$ cat config.mk
export PLATFORM = ihp-sg13g2
export DESIGN_NAME = timer_unit_flat
export DESIGN_NICKNAME = d
export VERILOG_FILES = /design/src/rtl/timer_unit_if.sv /design/src/rtl/timer_unit.sv /design/src/flat_wrapper.sv
export SDC_FILE = /design/constraint.sdc
export NUM_CORES = 1
export LEC_CHECK = 0
export CORE_UTILIZATION = 45
export DETAILED_ROUTE_END_ITERATION = 10
export DONT_BUFFER_PORTS = 1
export PLACE_DENSITY_LB_ADDON = 0.25
export SLEW_MARGIN = 20
export SYNTH_ARGS = -nofsm -noshare
export SYNTH_HDL_FRONTEND = slang
export SYNTH_SLANG_ARGS = --single-unit
export TNS_END_PERCENT = 100
$ cat constraint.sdc
create_clock -name clk -period 2 [get_ports clk]
set_input_delay 0.1 -clock clk [delete_from_list [all_inputs] [get_ports clk]]
set_output_delay 0.1 -clock clk [all_outputs]
set_load 0.05 [all_outputs]
$ cat src/rtl/timer_unit_if.sv
// Register-port bundle between the CPU peripheral bus and timer_unit.
// master: wr_en/wr_addr/wr_data/rd_addr out, rd_data/irq in; slave: mirror.
interface timer_unit_if #(
   parameter int WIDTH = 32
);
   logic             wr_en;
   logic [1:0]       wr_addr;
   logic [WIDTH-1:0] wr_data;
   logic [1:0]       rd_addr;
   logic [WIDTH-1:0] rd_data;
   logic             irq;

   modport master (
      output wr_en, wr_addr, wr_data, rd_addr,
      input  rd_data, irq
   );

   modport slave (
      input  wr_en, wr_addr, wr_data, rd_addr,
      output rd_data, irq
   );
endinterface

$ cat src/rtl/timer_unit.sv
// Interval timer: TL counts prescaled ticks, reloads from TH on overflow.
// Ports: clk, reset (sync, active-high), bus (timer_unit_if.slave).
module timer_unit #(
   parameter int WIDTH   = 32,
   parameter int PRESC_W = 8
) (
   input  logic        clk,
   input  logic        reset,
   timer_unit_if.slave bus
);

   logic [WIDTH-1:0]   th_q, th_d;
   logic [WIDTH-1:0]   tl_q, tl_d;
   logic [PRESC_W-1:0] presc_q, presc_d;
   logic [PRESC_W-1:0] pc_q, pc_d;
   logic               en_q, en_d;
   logic               irq_en_q, irq_en_d;
   logic               flag_q, flag_d;
   logic               oneshot_q, oneshot_d;

   logic wr_th, wr_tl, wr_tcon, wr_presc;
   logic pc_hit, tick, tl_max, ovf;

   always_comb begin
      wr_th    = bus.wr_en && (bus.wr_addr == 2'd0);
      wr_tl    = bus.wr_en && (bus.wr_addr == 2'd1);
      wr_tcon  = bus.wr_en && (bus.wr_addr == 2'd2);
      wr_presc = bus.wr_en && (bus.wr_addr == 2'd3);

      pc_hit = (pc_q == presc_q);
      // A TCON write restarts the prescaler, but a tick already due
      // this cycle still lands so a coincident overflow is not lost.
      tick   = en_q && pc_hit && !wr_presc;
      tl_max = (tl_q == '1);
      // A TL write discards the tick, including its overflow.
      ovf    = tick && tl_max && !wr_tl;

      th_d = wr_th ? bus.wr_data : th_q;

      tl_d = tl_q;
      if (wr_tl) begin
         tl_d = bus.wr_data;
      end else if (tick) begin
         tl_d = tl_max ? th_q : tl_q + WIDTH'(1);
      end

      pc_d = pc_q + PRESC_W'(1);
      if (!en_q || pc_hit || wr_tcon || wr_presc) begin
         pc_d = '0;
      end

      presc_d = presc_q;
      if (wr_presc) begin
         presc_d = bus.wr_data[PRESC_W-1:0];
      end

      irq_en_d  = wr_tcon ? bus.wr_data[1] : irq_en_q;
      oneshot_d = wr_tcon ? bus.wr_data[3] : oneshot_q;
      flag_d    = (wr_tcon ? bus.wr_data[2] : flag_q) | ovf;

      en_d = en_q;
      if (ovf && oneshot_q) begin
         en_d = 1'b0;
      end
      if (wr_tcon) begin
         en_d = bus.wr_data[0];
      end
   end

   always_ff @(posedge clk) begin
      if (reset) begin
         th_q      <= '0;
         tl_q      <= '0;
         presc_q   <= '0;
         pc_q      <= '0;
         en_q      <= 1'b0;
         irq_en_q  <= 1'b0;
         flag_q    <= 1'b0;
         oneshot_q <= 1'b0;
      end else begin
         th_q      <= th_d;
         tl_q      <= tl_d;
         presc_q   <= presc_d;
         pc_q      <= pc_d;
         en_q      <= en_d;
         irq_en_q  <= irq_en_d;
         flag_q    <= flag_d;
         oneshot_q <= oneshot_d;
      end
   end

   always_comb begin
      bus.rd_data = '0;
      unique case (bus.rd_addr)
         2'd0: bus.rd_data = th_q;
         2'd1: bus.rd_data = tl_q;
         2'd2: bus.rd_data[3:0] = {oneshot_q, flag_q, irq_en_q, en_q};
         2'd3: bus.rd_data[PRESC_W-1:0] = presc_q;
      endcase
   end

   assign bus.irq = flag_q & irq_en_q;

endmodule
$ cat src/flat_wrapper.sv
// flat-port wrapper written by rule: the top's interface ports become plain ports
module timer_unit_flat 
#(
   parameter int WIDTH   = 32,
   parameter int PRESC_W = 8
)
  (clk, reset, bus_wr_en, bus_wr_addr, bus_wr_data, bus_rd_addr, bus_rd_data, bus_irq);
  timer_unit_if #(.WIDTH(WIDTH)) bus_i ();
  input  logic clk;
  input  logic reset;
  input wire logic [$bits(bus_i.wr_en)-1:0] bus_wr_en;
  input wire logic [$bits(bus_i.wr_addr)-1:0] bus_wr_addr;
  input wire logic [$bits(bus_i.wr_data)-1:0] bus_wr_data;
  input wire logic [$bits(bus_i.rd_addr)-1:0] bus_rd_addr;
  output wire logic [$bits(bus_i.rd_data)-1:0] bus_rd_data;
  output wire logic [$bits(bus_i.irq)-1:0] bus_irq;
  assign bus_i.wr_en = bus_wr_en;
  assign bus_i.wr_addr = bus_wr_addr;
  assign bus_i.wr_data = bus_wr_data;
  assign bus_i.rd_addr = bus_rd_addr;
  assign bus_rd_data = bus_i.rd_data;
  assign bus_irq = bus_i.irq;
  timer_unit #(.WIDTH(WIDTH), .PRESC_W(PRESC_W)) u_core (.clk(clk), .reset(reset), .bus(bus_i));
endmodule
Word level (Yosys, flattened, before mapping) --
Index checks and enable logic that the tools add are counted.
Word-level totals: logic and storage cells 49, input port bits 39, output and inout bits 33, register bits after elaboration 84
Cells by class: reduce and logical (&&, ||, !) cells 20, bitwise logic cells 2, equality and inequality tests 8, $add $sub $neg 2, mux-type cells 9
Operators by type and width (count):
- 32-bit two-way mux | 3
- 24-bit one-hot mux with 2 select lines | 1
- 32-bit by 1-bit adder with 32-bit output (second input constant) | 1
- 32-bit equality test (second input constant) | 1
- 4-bit one-hot mux with 4 select lines | 1
- 4-bit one-hot mux with 3 select lines | 1
- 1-bit logical AND | 9
- 8-bit by 1-bit adder with 8-bit output (second input constant) | 1
- 2-bit equality test (second input constant) | 4
- 8-bit equality test | 1
- 2-bit by 1-bit equality test with 1-bit output (second input constant) | 2
- 2-bit zero test | 2
- 2-bit nonzero test | 2
- 1-bit zero test | 3
- 1-bit logical OR | 3
- 1-bit two-way mux | 3
- 2-bit OR reduction | 1
- 1-bit bitwise AND | 1
- 1-bit OR | 1

Longest topological paths before layout --
Gate-level depths: netlist (run 1).
depth after elaboration 9, depth in mapped cells 10, depth with buffers taken out 6

Worst setup path before layout (run 1) --
No wires, ideal clock.
path type reg-to-reg, start point register u_core.tl_q[0], end point register u_core.tl_q[14], required time 1862 ps, buffers on the path 4, cell stages (with the launch flop) 11, path slack 601 ps, clock period less this slack 1399 ps, arrival time 1261 ps, library setup time 138 ps, cell sequence dfrbpq_1 -> buf_8 -> and4_1 -> buf_8 -> and4_1 -> and4_1 -> buf_8 -> and2_2 -> buf_8 -> a21oi_2 -> a221oi_1
Between the ends: word-level cells in the longest chain between the ends 4
Ends and longest elaborated chain:
- start: declaration | RTL line timer_unit.sv:13 | logic [WIDTH-1:0] tl_q, tl_d;
- start signal: assignment | RTL line timer_unit.sv:82 | tl_q <= tl_d;
- 32-bit by 1-bit adder with 32-bit output / 32-bit equality test (equally long branches) | RTL line timer_unit.sv:44, timer_unit.sv:34
- 32-bit two-way mux (*) | RTL line timer_unit.sv:44 | tl_d = tl_max ? th_q : tl_q + WIDTH'(1);
- 32-bit two-way mux (*) | RTL line timer_unit.sv:43 | end else if (tick) begin
- 32-bit two-way mux (*) | RTL line timer_unit.sv:41 | if (wr_tl) begin
Mark *: on every way between the ends. The rest lies on a longest branch, timed or not. The select of a mux whose other input is x is not followed. A chain may end at the register's enable or synchronous reset.

Worst setup path after layout (run 1) --
start point register u_core.tl_q[0], end point register u_core.tl_q[2]
Same word-level chain as after synthesis.

==> results.md, run 1 <==
- Status: finished, violations left
- Violations in the final reports: fanout limit
- Setup TNS: 0 ps
- CP Data Arrival Time: 1860 ps
- Post-synthesis sequential area ratio: 42.0%
- DR vias: 4977
- Area enclosed by the die boundary: 33300 µm²
- End of the worst hold path: u_core.irq_en_q
- Cells traversed along the worst timing path: and4_1 > and4_1 > and4_1 > and2_2 > buf_2 > nand2_2 > a221oi_1
- Count of final setup violators: 0
- Via count of the first global-routing pass: ~5k
- Maximum number of pins on one net before global-route repair: 58
- Number of warning messages in the yosys log: 1
- Unrepaired setup endpoints after global routing: false
- Number of cells on the worst hold path: 3
- Worst endpoint required time: approximately 2200 ps
- Global-route usage over all layers: a little under 9%
- Antenna-violating nets left: 0
- Synth cell types: 33
- Fin crit share: 85.5%
- IR drop worst, VDD: around 7.1 mV
- DP HPWL: 16000 µm
- Number of placement rows: 38
- Dominant register cell in the synthesized netlist: sg13g2_dfrbpq_1
- Ratio of cells with drive above 1 in the final layout: roughly 4.9%
- Mean routed wirelength per cell: approximately 28 µm
- Capture instance of the worst register-to-register path: u_core.tl_q[2]
- # DRC: 0
- Post-CTS Repair Setup Buffers: 0
- Power density over the cells: 391 nW/µm²
- Count of final max-slew check failures: 0
- CTS sink cnt: 84
- Leakage: ~660 nW
- First-pass GRT wire length: 33800 µm
- Overall power after layout: 0.00450 W
- Starting Density: a little under half
- Placement Cell Area: 10000 µm²
- Mapped Area: 9790 µm²
- Critical Path Start Type: flop
- Final weighted congestion in routability-driven placement: 0.501
- Worst clock skew on the final layout: 8.55 ps
- Startpoint of the tightest hold check path: bus_wr_addr[0]
- CTS tree: built
- Worst reg2reg startpoint: u_core.tl_q[0]
- Number of optimization iterations in the first detailed-route pass: 5
- Path category of the worst min-delay check: input port to flop
- Total inserted antenna cells: 0
- Highest attainable clock frequency: 585 MHz
- Tapcells inserted: 0
- Period minus WS final: between 1500 and 2000 ps
- Core footprint: 21100 µm²
- Number of placed instances, taps included: 723
- Number of max-fanout violations in the final report: 1
- GR Overflow Total: 0
- Post-synthesis sequential element count: 84
- Chip width: ~180 µm
- Top-Level Pins: 72
- Max FO, Critical Path: 8
- Post-Syn Area per Cell: 14.8 µm²
- Die Y-Extent: 182 µm
- Worst-path cell with the longest stage delay: sg13g2_and4_1
- NumNets Final: 826
- Delay of the slowest critical-path stage: 280 ps
- Via count normalized by instance count: 6.24
- Cell chosen for the clock root: sg13g2_buf_8
- Later-pin clock latency in the skew report: approximately 300 ps
- Count of routing violations after the opening detailed-route iteration: 279
- Wire length after detailed routing: 21900 µm
- Tightest Pin Transition: 505 ps
- Maximum buffer depth of the clock tree: 2
- Max-Slew Margin vs Limit: 79.9%
- Design Area, Final: 11500 µm²
- Worst setup slack for register-to-register paths: 290 ps
- Clock transition at the registers of the reported paths: roughly 30 ps
- Layout-stage area growth over the synthesis result: 17.4%
- Category of the worst setup path capture point: flop
- Hold Violations, Final: 0
- Cell count after synthesis: 662
- Max-cap violations: 0
- Most repeated library cell on the critical path: sg13g2_and4_1
- Length in cells of the worst reg-to-reg path: 7
- Post-layout instance count excluding filler cells: ~800
- Kind of critical path: flop to flop
- Number of antenna violations at the first check in global routing: 0
- Origin of the worst setup path: u_core.tl_q[0]
- # port buffers: 0
- CTS Buf Count: 17
- # H-tree levels: 4
==> Yosys cell counts (7+ instances only) <==
master / instances / area, µm²
sg13g2_a21oi_1: 83 / 753
sg13g2_nor3_1: 13 / 118
sg13g2_dfrbpq_1: 84 / 4120
sg13g2_nand2_1: 133 / 965
sg13g2_a21o_1: 7 / 88.9
sg13g2_buf_2: 7 / 63.5
sg13g2_a221oi_1: 25 / 363
sg13g2_nand2b_1: 28 / 254
sg13g2_nand4_1: 16 / 174
sg13g2_and3_1: 10 / 127
sg13g2_nor2_1: 33 / 240
sg13g2_xnor2_1: 23 / 334
sg13g2_xor2_1: 10 / 145
sg13g2_and2_1: 15 / 136
sg13g2_nand2_2: 8 / 87.1
sg13g2_inv_1: 19 / 103
sg13g2_buf_1: 36 / 261
sg13g2_o21ai_1: 41 / 372
sg13g2_nand3_1: 18 / 163
sg13g2_buf_8: 10 / 236
==> cells in the final DEF (no fill, tap or decap), drive strengths merged <==
master | netlist | final
nand2b | 28 | 28
nand2 | 141 | 141
a21oi | 89 | 89
tiehi | 1 | 84
a22oi | 6 | 6
nor4 | 3 | 3
nor2 | 33 | 33
a21o | 7 | 7
or3 | 1 | 1
or2 | 4 | 4
mux4 | 4 | 4
dfrbpq | 84 | 84
inv | 19 | 31
buf | 58 | 62
o21ai | 41 | 41
and3 | 10 | 10
xor2 | 10 | 10
nand4 | 16 | 16
dlygate4sd3 | 0 | 36
a221oi | 25 | 25
nand3 | 18 | 18
and2 | 17 | 17
mux2 | 4 | 4
and4 | 5 | 5
nor3 | 15 | 15
xnor2 | 23 | 23
==> final cells by class <==
type | count | area (µm²)
Inverter | 19 | 103
Sequential cell | 84 | 4120
Clock inverter | 12 | 65.3
Fill cell | 1176 | 9610
Tie cell | 84 | 610
Timing Repair Buffer | 81 | 918
Multi-Input combinational cell | 500 | 4930
Clock buffer | 17 | 749
==> metal layers <==
layer	vias up	global-route usage, %	wire length, µm	part of all wire (%)
Metal2	2310	22.3	11200	51
Metal1	2527	-	-	-
Metal4	0	0.108	879	4.0
Metal3	140	13.9	9900	45
Metal5	-	0	0	0
==> critical path, delay by kind of cell (launching register included) <==
family / cells / cell delay (ps)
compound gates: 1 / 140
buf+inv: 1 / 170
flops: 1 / 250
simple gates: 5 / 1010
==> through the flow <==
stage / utilization, % / hold slack [ps] / setup slack, ps
global route: 54.5 / 8.07 / 155
detailed placement: 47.5 / 179 / 317
floorplan: - / 206 / 601
global placement: 47.5 / 175 / 388
CTS: 54.1 / 3.08 / 271
finish: 54.5 / 16.1 / 290
==> state kept, by name, summed over array words and instances (netlist names) <==
register and flops:
u_core.presc_q 8, u_core.tl_q 32, u_core.flag_q 1, u_core.irq_en_q 1, u_core.pc_q 8, u_core.en_q 1, u_core.th_q 32, u_core.oneshot_q 1
==> cells by family after synthesis <==
| kind of cell | share of synthesized area [%] |
|---|---|
| XOR/XNOR | 4.89 |
| multiplexers | 2.30 |
| buffers and inverters | 7.53 |
| AO/OA/AOI/OAI | 17.7 |
| AND/OR/NAND/NOR | 25.5 |
| flip-flops | 42.0 |
| other | 0.0742 |
==> where the power goes <==
part           total [W]  internal [W]  switching [W]
clock            0.00178       0.00121       0.000564
combinational   0.000310      0.000125       0.000184
sequential       0.00241       0.00236      0.0000501
==> how the worst max path moves through the flow <==
stage                                 end  depth (start not counted)  slack (ps)
after global placement     u_core.tl_q[9]                          7         390
after floorplan           u_core.tl_q[14]                         10         600
after CTS                  u_core.tl_q[2]                          7         270
final                      u_core.tl_q[2]                          7         290
after detailed placement   u_core.tl_q[2]                          7         320
after global routing      u_core.tl_q[26]                          6         160
==> what timing repair did <==
item	4_1_cts	5_1_grt
hold buffers	36	0
endpoints found under the hold margin	74	0
gates resized for setup	0	0
Power figures use the tool's default switching activity.
==> inputs of run 2 (changes only) <==
- ABC_AREA: unset -> 1
==> run 2 against run 1 <==
The flow finishes with violations (fanout limit, setup timing). Routed wire length fell by 3.5%. Critical path depth rose by 10. Worst hold slack got worse by 5.0 ps. Fmax fell by 25%. First-iteration DRC count rose by 16%. Total power rose by 1.9%. Sequential share of layout area fell by 1.0 points. Register-to-register slack got worse by 560 ps. Cell area rose by 3.1%. Critical path type unchanged.
==> results.md, run 2 <==
- Layout-stage area growth over the synthesis result: 31.5%
- Period minus WS final: 2270 ps (+561 ps)
- Most repeated library cell on the critical path: sg13g2_nor3_2
- Most common cell in the netlist: sg13g2_o21ai_1
- Least setup slack across all paths after layout: -271 ps (-561 ps)
- Cell chosen for the clock root: sg13g2_buf_8
- Buffers and inverters on the worst path: 1 (unchanged)
- Biggest registers after layout: u_core.th_q: 32 flops, u_core.tl_q: 32 flops
- Count of routing violations after the opening detailed-route iteration: 324 (+16%)
- Max-cap violations: 0 (unchanged)
- # DRC: 0 (unchanged)
- Mean routed wirelength per cell: 23.8 µm (-13%)
- Starting Density: 45.6% (-0.76 points)
- Area share of and/or/nand/nor cells after synthesis: 18.1% (-7.4 points)
- # port buffers: 0 (unchanged)
- Post-Syn Area per Cell: 13.5 µm² (-8.5%)
- Violations in the final reports: fanout limit, setup timing
- Leakage: 562 nW (-15%)
- Final weighted congestion in routability-driven placement: 0.492 (-1.9%)
- Post-synth top area share: 45.7% (+3.7 points)
- Via count of the first global-routing pass: 5201 (+5.3%)
- Max FO, Critical Path: 3 (-5)
- Die Y-Extent: 176 µm (-3.3%)
- Wire length after detailed routing: 21200 µm (-3.5%)
- # H-tree levels: 4 (unchanged)
- Antenna-violating nets left: 0 (unchanged)
- Mapped Area: 9000 µm² (-8.0%)
- Setup TNS: -7040 ps (-7040 ps)
- Core utilization of the finished layout: 60.0% (+5.6 points)
- Count of final setup violators: 34 (+34)
- Highest attainable clock frequency: 440 MHz (-25%)
- Fin crit share: 114% (+28 points)
- Status: finished, violations left
- XOR/XNOR Fraction of Synth Area: 1.29% (-3.6 points)
- Maximum number of pins on one net before global-route repair: 17 (-71%)
- Library cell occupying the most area in the post-synthesis netlist: sg13g2_dfrbpq_1
- CTS tree: built
- Delay of the slowest critical-path stage: 190 ps (-90 ps)
- Power density over the cells: 387 nW/µm² (-1.2%)
- Top-Level Pins: 72 (unchanged)
- Path category of the worst min-delay check: input port to flop
- CP Data Arrival Time: 2440 ps (+580 ps)
- Number of placement rows: 37 (-2.6%)
- Proportion of synthesized area in mux cells: 0% (-2.3 points)
- Cell count after synthesis: 666 (+0.60%)
- Kind of critical path: flop to flop
- Commonest non-fill, non-tap cell in the layout: sg13g2_o21ai_1
- Total inserted antenna cells: 0 (unchanged)
- Synthesized-area fraction occupied by ao, oa, aoi and oai cells: 25.3% (+7.7 points)
- Worst clock skew on the final layout: 10.1 ps (+1.56 ps)
- Worst endpoint required time: 2160 ps (about the same)
- Commonest cells in the synthesized netlist: sg13g2_o21ai_1, sg13g2_nand2_1, sg13g2_a21oi_1, sg13g2_inv_1, sg13g2_dfrbpq_1
- Number of optimization iterations in the first detailed-route pass: 4 (-1)
- Tightest Pin Transition: 578 ps (+73.6 ps)
- Global-route usage over all layers: 9.38% (+0.55 points)
- Post-synthesis sequential element count: 84 (unchanged)
- Area enclosed by the die boundary: 31100 µm² (-6.5%)
- Number of warning messages in the yosys log: 1 (unchanged)
- Hold Violations, Final: 0 (unchanged)
- Synth cell types: 28 (-15%)
- CTS sink cnt: 84 (unchanged)
- Critical Path Start Type: flop
- Dominant register cell in the synthesized netlist: sg13g2_dfrbpq_1
- Later-pin clock latency in the skew report: 300 ps (about the same)
- Cells traversed along the worst timing path: nand2_2 > nor3_2 > nand4_1 > nor3_2 > nand4_1 > nor3_2 > nand4_1 > nor3_2 > nand3_1 > nor3_2 > nand3_1 > nor3_2 > buf_2 > nand3_1 > nand2_1 > nand2_1 > a21oi_1
- Category of the worst setup path capture point: flop
- Combinational family with the most area after synthesis: compound AO/OA/AOI/OAI gates
- Post-synthesis sequential area ratio: 45.7% (+3.7 points)
- Number of antenna violations at the first check in global routing: 0 (unchanged)
- Clock transition at the registers of the reported paths: 30 ps (about the same)
- Core footprint: 19700 µm² (-6.4%)
- CTS Buf Count: 17 (unchanged)
- Chip width: 176 µm (-3.3%)
- IR drop worst, VDD: 15.2 mV (+110%)
- Most frequent cells in the layout: sg13g2_o21ai_1, sg13g2_buf_1, sg13g2_inv_1
- Dominant delay contributor by cell family on the critical path: simple AND/OR/NAND/NOR gates
- GR Overflow Total: 0 (unchanged)
- Synth top area cells: sg13g2_dfrbpq_1, sg13g2_o21ai_1, sg13g2_a21oi_1
- Maximum buffer depth of the clock tree: 2 (unchanged)
- DR vias: 5162 (+3.7%)
- Via count normalized by instance count: 5.81 (-7.0%)
- Number of max-fanout violations in the final report: 1 (unchanged)
- Worst-path cell with the longest stage delay: sg13g2_dfrbpq_2
- DP HPWL: 15800 µm (-1.3%)
- Unrepaired setup endpoints after global routing: true
- First-pass GRT wire length: 33600 µm (-0.68%)
- Max-Slew Margin vs Limit: 76.9% (-2.9 points)
- Ratio of cells with drive above 1 in the final layout: 9.90% (+5.0 points)
- NumNets Final: 918 (+11%)
- Count of final max-slew check failures: 0 (unchanged)
- Tapcells inserted: 0 (unchanged)
-- run 2: cell count changes after synthesis, sizes merged, moves of 8 or more --
cell / change
a21oi: +11
a221oi: -16
a22oi: +15
and2: -14
and3: -10
buf: -18
inv: +73
nand2: -30
nand2b: -20
nand4: -8
o21ai: +71
xnor2: -21
-- run 2: layer usage --
| metal | vias up | global-route usage (%) | wire (µm) |
|---|---|---|---|
| Metal1 | 2655 | - | - |
| Metal2 | 2326 | 23.2 | 10600 |
| Metal3 | 179 | 14.8 | 9300 |
| Metal4 | 2 | 0.480 | 1240 |
| Metal5 | - | 0 | 1 |
-- run 2: path summary, 6_finish.rpt --
kind / startpoint / end / slack (ps) / cells after the start
worst max register to register: u_core.tl_q[1] / u_core.tl_q[30] / -270 / 17
worst min register to register: u_core.pc_q[0] / u_core.pc_q[0] / 300 / 1
worst max-delay path: u_core.tl_q[1] / u_core.tl_q[30] / -270 / 17
worst min-delay path: bus_wr_data[20] / u_core.tl_q[20] / 10 / 2
-- run 2: area by class of cell --
| type | instances | area, µm² |
|---|---|---|
| Clock buffer | 17 | 749 |
| Inverter | 92 | 513 |
| Clock inverter | 12 | 65.3 |
| Multi-Input combinational cell | 449 | 4210 |
| Timing Repair Buffer | 151 | 1580 |
| Sequential cell | 84 | 4120 |
| Fill cell | 1075 | 7890 |
| Tie cell | 84 | 610 |
-- run 2: what timing repair did --
item,4_1_cts,5_1_grt
endpoints found under the setup margin,34,34
setup buffers,28,4
hold endpoints to repair,65,7
pin swaps,2,9
gates resized for setup,36,10
hold buffers,36,3
-- run 2: per-stage QoR --
stage                     instances  hold WS (ps)  setup slack [ps]  instance area, µm²  total power [W]
final                           889          11.1              -271               11800          0.00458
after global routing            889          7.17              -516               11800          0.00473
after CTS                       886          -182              -246               11800          0.00460
after detailed placement        796           162              -259                9990          0.00275
after global placement          796           160              -147                9990          0.00274
after floorplan                 749           200              -431                9650          0.00266
-- run 2: logic make-up (layout without fill, tap and decap cells) --
group / after synthesis / after routing
AOI/OAI and AO/OA: 242 / 242
xor gates and xnor gates: 8 / 8
buffers and inverters: 132 / 272
DFF: 84 / 84
other: 1 / 84
and+or+nand+nor: 199 / 199
-- run 2: power by group --
group / switching, W / internal (W)
sequential: 0.0000451 / 0.00238
clock: 0.000567 / 0.00121
combinational: 0.000248 / 0.000128
==> inputs of run 3 (changes only) <==
- MAX_ROUTING_LAYER: unset -> Metal4
==> run 3 against run 2 <==
The flow still finishes with violations (fanout limit, setup timing). Clock skew grew 4.8 ps. Register-to-register slack about the same. Via count up 0.81%. Die area is the same. Non-clock buffer count is the same. Sequential power hardly changed. Critical path type unchanged. Critical path depth is the same. Critical endpoint unchanged. Largest cell class unchanged. Fmax fell by 0.64%. Sequential share of layout area is the same. Clock power about the same. First-iteration DRC count shrank 9.9%.
==> results.md, run 3 (synthesis gave the netlist of run 2 again) <==
- Status: finished, violations left
- CP Data Arrival Time: 2450 ps (about the same)
- Biggest registers after layout: u_core.th_q: 32 flops, u_core.tl_q: 32 flops
- Via count normalized by instance count: 5.85 (+0.81%)
- Hold Violations, Final: 0 (unchanged)
- Worst endpoint required time: 2160 ps (about the same)
- Cells traversed along the worst timing path: nand2_2 > nor3_2 > nand4_1 > nor3_2 > nand4_1 > nor3_2 > nand4_1 > nor3_2 > nand3_1 > nor3_2 > nand3_1 > nor3_2 > buf_2 > nand3_1 > nand2_1 > nand2_1 > a21oi_1
- Worst-path cell with the longest stage delay: sg13g2_dfrbpq_2
- Worst clock skew on the final layout: 14.9 ps (+4.76 ps)
- Total inserted antenna cells: 0 (unchanged)
- CTS Buf Count: 17 (unchanged)
- Global-route usage over all layers: 13.0% (+3.6 points)
- Fin crit share: 114% (+0.73 points)
- IR drop worst, VDD: 15.3 mV (+0.35%)
- # H-tree levels: 4 (unchanged)
- Power density over the cells: 388 nW/µm² (+0.22%)
- DP HPWL: 15800 µm (unchanged)
- Most frequent cells in the layout: sg13g2_o21ai_1, sg13g2_buf_1, sg13g2_inv_1
- Max FO, Critical Path: 3 (unchanged)
- First-pass GRT wire length: 33600 µm (+0.26%)
- Area enclosed by the die boundary: 31100 µm² (unchanged)
- # DRC: 0 (unchanged)
- Count of final max-slew check failures: 0 (unchanged)
- Core footprint: 19700 µm² (unchanged)
- Starting Density: 45.6% (unchanged)
- Unrepaired setup endpoints after global routing: true
- Leakage: 562 nW (unchanged)
- Final weighted congestion in routability-driven placement: 0.610 (+24%)
- Delay of the slowest critical-path stage: 190 ps (about the same)
- DR vias: 5204 (+0.81%)
- Later-pin clock latency in the skew report: 300 ps (about the same)
- Critical Path Start Type: flop
- Chip width: 176 µm (unchanged)
- Number of optimization iterations in the first detailed-route pass: 4 (unchanged)
- Critical path capture point: u_core.tl_q[30]
- Ratio of cells with drive above 1 in the final layout: 9.90% (unchanged)
- Kind of critical path: flop to flop
- Commonest non-fill, non-tap cell in the layout: sg13g2_o21ai_1
- Tightest hold margin: 10.9 ps (-0.232 ps)
- Path category of the worst min-delay check: input port to flop
- Wire length after detailed routing: 21300 µm (+0.34%)
- Tightest Pin Transition: 586 ps (+7.42 ps)
- Clock transition at the registers of the reported paths: 30 ps (about the same)
- Setup TNS: -7430 ps (-396 ps)
- Most repeated library cell on the critical path: sg13g2_nor3_2
- Number of max-fanout violations in the final report: 1 (unchanged)
- Overall power after layout: 0.00459 W (+0.22%)
- Worst reg2reg startpoint: u_core.tl_q[1]
- Capture instance of the worst register-to-register path: u_core.tl_q[30]
- Top-Level Pins: 72 (unchanged)
- Number of placed instances, taps included: 796 (unchanged)
- Worst setup slack for register-to-register paths: -290 ps (about the same)
- Layout-stage area growth over the synthesis result: 31.5% (unchanged)
- Cell chosen for the clock root: sg13g2_buf_8
- Period minus WS final: 2290 ps (+14.6 ps)
- Highest attainable clock frequency: 437 MHz (-0.64%)
- Maximum buffer depth of the clock tree: 2 (unchanged)
- Post-layout instance count excluding filler cells: 889 (unchanged)
- Number of placement rows: 37 (unchanged)
- CTS tree: built
- Origin of the worst setup path: u_core.tl_q[1]
- CTS sink cnt: 84 (unchanged)
- Category of the worst setup path capture point: flop
- Least setup slack across all paths after layout: -286 ps (-14.6 ps)
- GR Overflow Total: 0 (unchanged)
- Antenna-violating nets left: 0 (unchanged)
- Tapcells inserted: 0 (unchanged)
- Maximum number of pins on one net before global-route repair: 17 (unchanged)
- Die Y-Extent: 176 µm (unchanged)
- Via count of the first global-routing pass: 5229 (+0.54%)
- Count of routing violations after the opening detailed-route iteration: 292 (-9.9%)
- Length in cells of the worst reg-to-reg path: 17 (unchanged)
- Count of final setup violators: 34 (unchanged)
- # port buffers: 0 (unchanged)
- Max-cap violations: 0 (unchanged)
- Violations in the final reports: fanout limit, setup timing
- NumNets Final: 918 (unchanged)
- Mean routed wirelength per cell: 23.9 µm (+0.34%)
- Number of antenna violations at the first check in global routing: 0 (unchanged)
- Max-Slew Margin vs Limit: 76.6% (-0.30 points)
## run 3: power breakdown
part | switching, W | internal (W) | total (W)
sequential | 0.0000451 | 0.00238 | 0.00242
combinational | 0.000249 | 0.000128 | 0.000377
clock | 0.000576 | 0.00121 | 0.00179
## run 3: worst max-delay path, delay by kind of cell (launching register included)
family,cells,cell delay [ps]
AND/OR/NAND/NOR,15,1760
buffers and inverters,1,130
flip-flops,1,190
AO/OA/AOI/OAI,1,70
## run 3: how the worst min path moves through the flow
| stage | start | endpoint | slack [ps] | cells past startpoint |
|---|---|---|---|---|
| after global routing | bus_wr_data[20] | u_core.tl_q[20] | 8 | 2 |
| after floorplan | bus_wr_data[4] | u_core.presc_q[4] | 200 | 2 |
| after detailed placement | reset | u_core.tl_q[17] | 160 | 1 |
| final | bus_wr_data[20] | u_core.tl_q[20] | 10 | 2 |
| after global placement | reset | u_core.tl_q[17] | 160 | 1 |
| after CTS | reset | u_core.flag_q | -180 | 1 |
## run 3: timing repair
action / 4_1_cts / 5_1_grt
endpoints found under the setup margin: 34 / 34
hold buffers: 36 / 3
pin swaps: 2 / 9
setup buffers: 28 / 4
resized for setup: 36 / 10
hold endpoints to repair: 65 / 7
## run 3: area by class of cell
class	instances	area [µm²]
Fill cell	1075	7890
Multi-Input combinational cell	449	4210
Sequential cell	84	4120
Timing Repair Buffer	151	1580
Clock buffer	17	749
Tie cell	84	610
Inverter	92	513
Clock inverter	12	65.3
## run 3: per-stage QoR
| stage | cell area, µm² | util, % | worst slack, ps |
|---|---|---|---|
| after global placement | 9990 | 50.6 | -147 |
| after global routing | 11800 | 60.0 | -517 |
| after CTS | 11800 | 59.6 | -246 |
| final | 11800 | 60.0 | -286 |
| after floorplan | 9650 | - | -431 |
| after detailed placement | 9990 | 50.6 | -259 |
## run 3: metal layers
layer   wire [µm]  vias up  GRT usage [%]  part of all wire, %
Metal1          -     2653              -                    -
Metal2      10700     2347           23.3                   50
Metal3       9320      204           14.8                   44
Metal4       1250        0          0.509                  5.9
Metal5          0        -              -                    0
